===== src/rtl/note_pkg.sv =====
// note_pkg: note encoding, nominal tone periods and the period classifier
package note_pkg;

   localparam logic [1:0] NOTE_NONE = 2'd0;
   localparam logic [1:0] NOTE_CS   = 2'd1;
   localparam logic [1:0] NOTE_DS   = 2'd2;
   localparam logic [1:0] NOTE_FS   = 2'd3;

   localparam int NOM_CS  = 97122;
   localparam int NOM_DS  = 86816;
   localparam int NOM_FS  = 72974;
   localparam int NOM_TOL = 512;

   function automatic logic in_window(input int p, input int nom, input int tol);
      return (p >= nom - tol) && (p <= nom + tol);
   endfunction

   function automatic logic windows_overlap(input int a, input int b, input int tol);
      return ((a > b) ? a - b : b - a) <= 2 * tol;
   endfunction

   function automatic logic [1:0] classify(input int p, input int cs, input int ds,
                                           input int fs, input int tol);
      return in_window(p, cs, tol) ? NOTE_CS :
             in_window(p, ds, tol) ? NOTE_DS :
             in_window(p, fs, tol) ? NOTE_FS : NOTE_NONE;
   endfunction

endpackage


===== src/rtl/tone_edge_sync.sv =====
// tone_edge_sync: two-flop synchronizer plus a one-cycle rising-edge pulse
module tone_edge_sync (
   input  logic clk,
   input  logic rst,
   input  logic in_i,
   output logic rise_o
);

   logic s1_q, s2_q, dly_q;

   always_ff @(posedge clk)
      if (rst) {s1_q, s2_q, dly_q} <= '0;
      else     {s1_q, s2_q, dly_q} <= {in_i, s1_q, s2_q};

   assign rise_o = s2_q & ~dly_q;

endmodule


===== src/rtl/tone_period_detector.sv =====
// tone_period_detector: measures the rise-to-rise period of a tone line and
// reports a stable C#/D#/F# note after MATCH_N consecutive matching periods
module tone_period_detector
   import note_pkg::*;
#(
   parameter int PERIOD_CS = NOM_CS,
   parameter int PERIOD_DS = NOM_DS,
   parameter int PERIOD_FS = NOM_FS,
   parameter int TOL       = NOM_TOL,
   parameter int TIMEOUT   = 131072,
   parameter int MATCH_N   = 2,
   parameter int CNT_W     = 21
) (
   input  logic             clk,
   input  logic             rst,
   input  logic             tone_in,
   output logic [CNT_W-1:0] period,
   output logic             period_strobe,
   output logic [1:0]       note_id,
   output logic             note_valid,
   output logic             tone_lost
);

   localparam int SW = $clog2(MATCH_N + 1);
   localparam logic [CNT_W-1:0] CNT_MAX = CNT_W'(TIMEOUT - 1);

   if (windows_overlap(PERIOD_CS, PERIOD_DS, TOL) || windows_overlap(PERIOD_CS, PERIOD_FS, TOL) ||
       windows_overlap(PERIOD_DS, PERIOD_FS, TOL) || TIMEOUT >= 2 ** CNT_W) begin : g_bad_cfg
      $error("tone_period_detector: overlapping note windows or TIMEOUT too wide for CNT_W");
   end

   logic             rise, tmo;
   logic [CNT_W-1:0] cnt_q, cnt_d, period_q, period_d;
   logic             armed_q, armed_d, lost_q, lost_d, strobe_q, strobe_d, valid_q, valid_d;
   logic [1:0]       cls_q, cls_d, last_q, last_d, id_q, id_d;
   logic [SW-1:0]    streak_q, streak_d, streak_inc;

   tone_edge_sync u_sync (.clk(clk), .rst(rst), .in_i(tone_in), .rise_o(rise));

   always_comb begin
      tmo        = ~rise && (cnt_q == CNT_MAX);
      streak_inc = (streak_q == SW'(MATCH_N)) ? streak_q : streak_q + 1'b1;
      cnt_d      = rise ? '0 : tmo ? cnt_q : cnt_q + 1'b1;
      period_d   = period_q;
      strobe_d   = rise & armed_q;
      cls_d      = cls_q;
      armed_d    = armed_q | rise;
      lost_d     = lost_q & ~rise;
      valid_d    = valid_q;
      id_d       = id_q;
      streak_d   = streak_q;
      last_d     = last_q;
      if (rise && armed_q) begin
         period_d = cnt_q + 1'b1;
         cls_d    = classify(int'(cnt_q) + 1, PERIOD_CS, PERIOD_DS, PERIOD_FS, TOL);
      end
      // classification from the previous cycle's measurement drives the streak
      if (strobe_q) begin
         streak_d = (cls_q == NOTE_NONE) ? '0 : (cls_q == last_q) ? streak_inc : SW'(1);
         valid_d  = (cls_q != NOTE_NONE && cls_q == last_q) ? valid_q : 1'b0;
         id_d     = (cls_q == NOTE_NONE) ? NOTE_NONE : id_q;
         last_d   = cls_q;
         if (cls_q != NOTE_NONE && streak_d == SW'(MATCH_N)) begin
            valid_d = 1'b1;
            id_d    = cls_q;
         end
      end
      if (tmo) begin
         armed_d  = 1'b0;
         lost_d   = 1'b1;
         valid_d  = 1'b0;
         id_d     = NOTE_NONE;
         streak_d = '0;
         last_d   = NOTE_NONE;
      end
   end

   always_ff @(posedge clk)
      if (rst) begin
         cnt_q    <= '0;
         period_q <= '0;
         armed_q  <= 1'b0;
         lost_q   <= 1'b1;
         strobe_q <= 1'b0;
         valid_q  <= 1'b0;
         cls_q    <= NOTE_NONE;
         last_q   <= NOTE_NONE;
         id_q     <= NOTE_NONE;
         streak_q <= '0;
      end else begin
         cnt_q    <= cnt_d;
         period_q <= period_d;
         armed_q  <= armed_d;
         lost_q   <= lost_d;
         strobe_q <= strobe_d;
         valid_q  <= valid_d;
         cls_q    <= cls_d;
         last_q   <= last_d;
         id_q     <= id_d;
         streak_q <= streak_d;
      end

   assign period        = period_q;
   assign period_strobe = strobe_q;
   assign note_id       = id_q;
   assign note_valid    = valid_q;
   assign tone_lost     = lost_q;

endmodule


===== config.mk =====
export PLATFORM = ihp-sg13g2
export DESIGN_NAME = tone_period_detector
export DESIGN_NICKNAME = d
export VERILOG_FILES = /design/src/rtl/note_pkg.sv /design/src/rtl/tone_edge_sync.sv /design/src/rtl/tone_period_detector.sv
export SDC_FILE = /design/constraint.sdc
export NUM_CORES = 1
export LEC_CHECK = 0
export ABC_AREA = 1
export CAP_MARGIN = 20
export CORE_UTILIZATION = 59
export CTS_BUF_LIST = sg13g2_buf_4 sg13g2_buf_8
export DETAILED_ROUTE_END_ITERATION = 6
export DONT_BUFFER_PORTS = 1
export PLACE_DENSITY = 0.88
export SYNTH_ARGS = -nofsm -noshare
export SYNTH_HDL_FRONTEND = slang
export SYNTH_SLANG_ARGS = --single-unit
export TNS_END_PERCENT = 100

===== constraint.sdc =====
create_clock -name clk -period 3.3 [get_ports clk]
set_input_delay 0.33 -clock clk [delete_from_list [all_inputs] [get_ports clk]]
set_output_delay 0.33 -clock clk [all_outputs]
set_load 0.05 [all_outputs]

==> impl_metrics.csv, run 1 <==
group,metric,value,unit
outcome,outcome,"complete, but fails checks",
outcome,violations,"fanout limit",
die,initial_core_util,61.9,%
worst_setup_path,critPathRequiredTime,3.51,ns
place,gp_congestion,0.486,
worst_setup_path,reg2reg_to,"cls_q[1]",
worst_setup_path,r2r-start,"cnt_q[0]",
power_and_ir_drop,power,1.55,mW
timing,skew,0.00334,ns
timing,max_freq,397,MHz
power_and_ir_drop,switchingPower,0.232,mW
run,max_cap_viol_count,0,
routing,viasPerCell,5.79,
worst_setup_path,path_max_fanout,6,
timing,finalHoldViolCount,0,
place,io_buffers,0,
synthesis,post-synth-top-area-cell,"dfrbpq_1",
finish,diodes,0,
timing,slew_viol_final,0,
timing,holdWs,0.0504,ns
power_and_ir_drop,power_density,253,nW/um2
grt,grt_max_degree,17,
grt,overflow,0,
grt,grt.metal4_usage,0.166,%
timing,worstMarginPinSlew,0.376,ns
power_and_ir_drop,power_frac_seq,61.4,%
min_path,hp-start,"rst",
clock_network,cts_root_buffer,"buf_4",
clock_network,ctsHoldBuffers,0,
grt,gr-usage-all-layers,7.75,%
timing,drv_fanout,1,
clock_network,ctsResizeCount,0,
finish,nets,434,
power_and_ir_drop,irDropWorstVdd,2960,uV
clock_network,cts_buffers,17,
synthesis,netlist_instances,353,
timing,setup_tns,0,ns
clock_network,htreeDepth,4,
timing,rsz0062_at_grt,"false",
finish,areaGrowthSynthToFinish,16.3,%
die,die_h,130,um
min_path,hold_end,"u_sync.s1_q",
synthesis,synth_most_common_cell,"dfrbpq_1",
routing,final_antenna_net_count,0,
die,rows,24,
power_and_ir_drop,pwr-share-clk,36.7,%
synthesis,ys.flop_type,"dfrbpq_1",
timing,finalSetupViolCount,0,
synthesis,yosysTopAreaCellShare,52.9,%
synthesis,ys_types,26,
worst_setup_path,start_kind,"register",
place,hpwl,6910,um
grt,use_metal2,20.6,%
synthesis,synth_seq_cells,57,
worst_setup_path,path_class,"reg -> reg",
routing,routedWlPerCell,20.3,um
routing,drt_iter0_markers,162,
die,tapCellCount,0,
clock_network,clk_pin_slew_worst_paths,0.03,ns
routing,drcViolationCount,0,
synthesis,avgSynthCellArea,15.0,um2
power_and_ir_drop,switching_share,14.9,%
timing,fin_crit_sh,76.3,%
power_and_ir_drop,combPwrFrac,1.9,%
die,dieWidth,130,um
die,die-area,16800,um2
synthesis,yosysSeqAreaShare,52.9,%
clock_network,cts_setup_buffers,0,
worst_setup_path,ff2ff_setup_slack,0.78,ns
grt,grt_pass1_wl,14700,um
timing,finalCriticalPeriod,2.52,ns
synthesis,synth_common_cells,"dfrbpq_1, inv_1, a21oi_1, o21ai_1, nor2_1",
clock_network,cts_sinks,57,
grt,grt_util_metal3,11.4,%
power_and_ir_drop,cellLeakagePower,181,nW
routing,vias,2525,
finish,nFillCells,393,
synthesis,yosysWarnings,1,
power_and_ir_drop,intPower,1.32,mW
clock_network,cts_tree,"done",
finish,layout-drive-gt1-share,6.88,%
clock_network,cts_buffer_depth,2,
grt,grt_pass1_vias,2438,
timing,slew_headroom,85.0,%
worst_setup_path,ff2ff_path_depth,14,
grt,antenna_found_initial,0,
synthesis,synth_area,5280,um2
worst_setup_path,arrival,2.73,ns
clock_network,worstSkewPairLatency,0.33,ns
worst_setup_path,end_kind,"register",
die,core,8530,um2
grt,grt-busiest-layer,"Metal2",
routing,wl,8860,um
min_path,holdPathStages,1,
min_path,hold_class,"in -> reg",
routing,drt_pass1_iterations,4,
synthesis,ys_top_cells_by_area,"dfrbpq_1, a21oi_1, o21ai_1",
die,ios,29,
[cell families (layout without fill, tap and decap cells)]
group | count (synthesis) | count (layout) | synth area share [%]
buffers and inverters | 67 | 94 | 7.29
AO/OA/AOI/OAI | 94 | 94 | 16.4
AND/OR/NAND/NOR | 124 | 124 | 20.6
flip-flops | 57 | 57 | 52.9
XOR/XNOR | 10 | 10 | 2.75
other | 1 | 57 | 0.137
[cell usage in the layout (no fill, tap or decap), types with 2 or more instances in the layout]
master,netlist,routed
inv_1,56,63
dfrbpq_1,57,57
tiehi,1,57
a21oi_1,55,55
o21ai_1,35,35
nor2_1,34,34
nand2_1,33,33
buf_8,0,16
buf_1,11,14
nand3_1,13,13
xnor2_1,10,10
nand4_1,9,9
nor3_1,9,9
nand2_2,5,5
nor3_2,4,4
nor4_1,4,4
nor2b_1,3,3
nand2b_1,3,3
nor2b_2,2,2
a22oi_1,2,2
[worst max-delay path, cell delays in order, from the launching register on]
cell      delay [ns]
dfrbpq_1        0.24
nand3_1         0.19
nor3_2          0.24
nand4_1         0.29
nor3_2          0.17
nand4_1         0.29
nor3_2          0.20
nand4_1         0.20
nand2_2         0.10
nand2_2         0.11
nor3_2          0.12
nand3_1         0.10
nand2_1         0.06
nand2_2         0.05
a21oi_2         0.05
[state kept, by name, summed over array words and instances (netlist names)]
register,flops
period_strobe,1
note_valid,1
u_sync.s2_q,1
streak_q,2
u_sync.dly_q,1
u_sync.s1_q,1
tone_lost,1
armed_q,1
cnt_q,21
note_id,2
cls_q,2
period,21
last_q,2
[layout make-up]
class	count	area, um2	area share, %
tie	57	414	6.74
inverter	56	305	4.97
clock inverter	7	38.1	0.621
sequential	57	2790	45.5
timing repair buffer	14	102	1.66
multi-input combinational	228	2100	34.1
clock buffer	17	392	6.38
[power by group through the flow]
stage / clock, mW / combinational [mW] / sequential, mW
6_report: 0.570 / 0.0295 / 0.954
5_1_grt: 0.612 / 0.0338 / 0.955
4_1_cts: 0.579 / 0.0279 / 0.954
3_5_place_dp: 0 / 0.0276 / 0.963
3_3_place_gp: 0 / 0.0267 / 0.963
2_1_floorplan: 0 / 0.0219 / 0.962
[per-layer routing]
layer | vias to the layer above | wire (um)
Metal4 | 0 | 410
Metal5 | - | 0
Metal2 | 1132 | 4770
Metal1 | 1313 | -
Metal3 | 80 | 3690
[how the worst max path moves through the flow]
stage,start,end,cells after the start
2_1_floorplan,cnt_q[0],cls_q[1],16
3_3_place_gp,cnt_q[0],cls_q[1],14
3_5_place_dp,cnt_q[0],cls_q[1],14
4_1_cts,cnt_q[0],cls_q[1],16
5_1_grt,cnt_q[0],cls_q[1],16
6_report,cnt_q[0],cls_q[1],14
[metrics by stage]
step           setup WS (ns)  util (%)  instances  cell area, um2
2_1_floorplan           1.21         -        409            5690
3_3_place_gp           0.980      66.9        412            5710
3_5_place_dp           0.844      66.9        412            5710
4_1_cts                0.831      71.9        436            6140
5_1_grt                0.539      71.9        436            6140
6_report               0.781      71.9        436            6140
Note: power is estimated with default switching activity, not from simulation.
==> run 2: changes to the inputs <==
==> constraint.sdc (replaced) <==
create_clock -name clk -period 2.5 [get_ports clk]
set_input_delay 0.25 -clock clk [delete_from_list [all_inputs] [get_ports clk]]
set_output_delay 0.25 -clock clk [all_outputs]
set_load 0.05 [all_outputs]
==> impl_metrics.csv, run 2 (synthesized netlist as in run 1, its figures left out) <==
group,metric,value,unit
clock_network,cts_tree,"done",
timing,drv_fanout,1,
die,die-area,16800,um2
place,gp_congestion,0.474,
power_and_ir_drop,power_density,331,nW/um2
worst_setup_path,critPathRequiredTime,2.71,ns
clock_network,clk_pin_slew_worst_paths,0.03,ns
grt,grt_max_degree,17,
finish,final_cell_mix,"inv_1, dfrbpq_1, tiehi",
worst_setup_path,crit_slowest_cell,"dfrbpq_1",
place,io_buffers,0,
routing,routedWlPerCell,20.0,um
die,tapCellCount,0,
die,rows,24,
timing,finalHoldViolCount,0,
clock_network,cts_sinks,57,
clock_network,cts_root_buffer,"buf_4",
timing,rsz0062_at_grt,"false",
min_path,hold_class,"in -> reg",
finish,nFillCells,373,
routing,drt_pass1_iterations,4,
timing,fin_crit_sh,86.9,%
power_and_ir_drop,irDropWorstVdd,3470,uV
routing,vias,2552,
timing,finalSetupViolCount,0,
clock_network,worstSkewPairLatency,0.33,ns
timing,setup_tns,0,ns
run,max_cap_viol_count,0,
outcome,outcome,"complete, but fails checks",
die,dieWidth,130,um
finish,register_area,2790,um2
timing,max_freq,460,MHz
finish,diodes,0,
worst_setup_path,end_kind,"register",
finish,layout-drive-gt1-share,7.00,%
grt,gr-usage-all-layers,7.62,%
grt,overflow,0,
die,core,8530,um2
grt,grt_pass1_wl,14700,um
die,die_h,130,um
place,hpwl,6960,um
clock_network,ctsResizeCount,0,
worst_setup_path,cp_cell_sequence,"nand3_1 -> nor3_2 -> nand4_1 -> nor3_2 -> nand4_1 -> buf_4 -> nor2_2 -> nand3_1 -> nand2_1 -> nand2_2 -> nor2b_2 -> nand2_2 -> nor3_2 -> nand3_1 -> nand2_1 -> nand2_2 -> a21oi_2",
power_and_ir_drop,power,2.05,mW
finish,multi_input_area,2100,um2
timing,worstMarginPinSlew,0.339,ns
grt,antenna_found_initial,0,
timing,slew_headroom,86.5,%
routing,drt_iter0_markers,198,
worst_setup_path,path_max_fanout,6,
finish,areaGrowthSynthToFinish,17.7,%
timing,finalCriticalPeriod,2.17,ns
finish,nets,441,
worst_setup_path,path_class,"reg -> reg",
worst_setup_path,critPathMaxStageDelay,0.24,ns
timing,skew,0.00608,ns
clock_network,cts_buffers,17,
clock_network,cts_buffer_depth,2,
worst_setup_path,start_kind,"register",
clock_network,htreeDepth,4,
finish,final_common_cell,"inv_1",
routing,final_antenna_net_count,0,
routing,drcViolationCount,0,
routing,wl,8860,um
worst_setup_path,cp_top_family,"simple AND/OR/NAND/NOR gates",
power_and_ir_drop,cellLeakagePower,181,nW
outcome,violations,"fanout limit",
routing,viasPerCell,5.76,
die,ios,29,
die,initial_core_util,61.9,%
timing,slew_viol_final,0,
worst_setup_path,arrival,2.38,ns
worst_setup_path,worst-path-buf-inv,1,
grt,grt_pass1_vias,2430,
[run 2: cell types whose count changed in the layout (fill, tap and decap cells not counted)]
| cell | previous run | this run |
|---|---|---|
| buf_1 | 14 | 18 |
| buf_4 | 1 | 2 |
| dlygate4sd3_1 | 0 | 2 |
[run 2: power by group]
| part | switching, mW | total (mW) | internal [mW] |
|---|---|---|---|
| Combinational | 0.0301 | 0.0406 | 0.0104 |
| Sequential | 0.0135 | 1.26 | 1.25 |
| Clock | 0.264 | 0.754 | 0.489 |
[run 2: layout make-up]
cell class / instances / area share, %
inverter: 56 / 4.91
clock buffer: 17 / 6.31
multi-input combinational: 228 / 33.7
tie: 57 / 6.66
sequential: 57 / 44.9
timing repair buffer: 21 / 2.86
clock inverter: 7 / 0.613
[run 2: worst reg2reg max path, delay by kind of cell (launching register included)]
kind	cells	stage delay, ns
AOI/OAI and AO/OA	1	0.06
buffers and inverters	1	0.12
DFF	1	0.24
and+or+nand+nor	15	1.65
[run 2: layer usage]
layer	share of wire, %	routed length (um)	global-route usage, %
Metal5	0.30	27	0
Metal4	5.4	483	0.138
Metal3	43	3780	11.5
Metal2	52	4570	19.9
[run 2: timing repair]
action,4_1_cts,5_1_grt
hold buffers,2,0
setup buffers,0,1
endpoints found under the hold margin,4,0
setup endpoints to repair,0,2
[run 2: final timing paths]
check                            startpoint     endpoint  slack (ns)  depth (start not counted)
worst max register to register     cnt_q[0]     cls_q[1]        0.33                         17
worst max-delay path               cnt_q[0]     cls_q[1]        0.33                         17
worst min-delay path                    rst    cnt_q[17]        0.07                          2
worst min register to register  u_sync.s1_q  u_sync.s2_q        0.26                          1
[run 2: metrics by stage]
stage | util, % | worst slack, ns | instances | hold slack [ns] | area [um2]
floorplan | - | 0.413 | 409 | 0.243 | 5690
finish | 72.8 | 0.327 | 443 | 0.0685 | 6210
detailed placement | 67.2 | 0.270 | 416 | 0.251 | 5740
global route | 72.8 | 0.176 | 443 | 0.0541 | 6210
CTS | 72.6 | 0.259 | 442 | 0.0568 | 6200
global placement | 67.2 | 0.447 | 416 | 0.246 | 5740
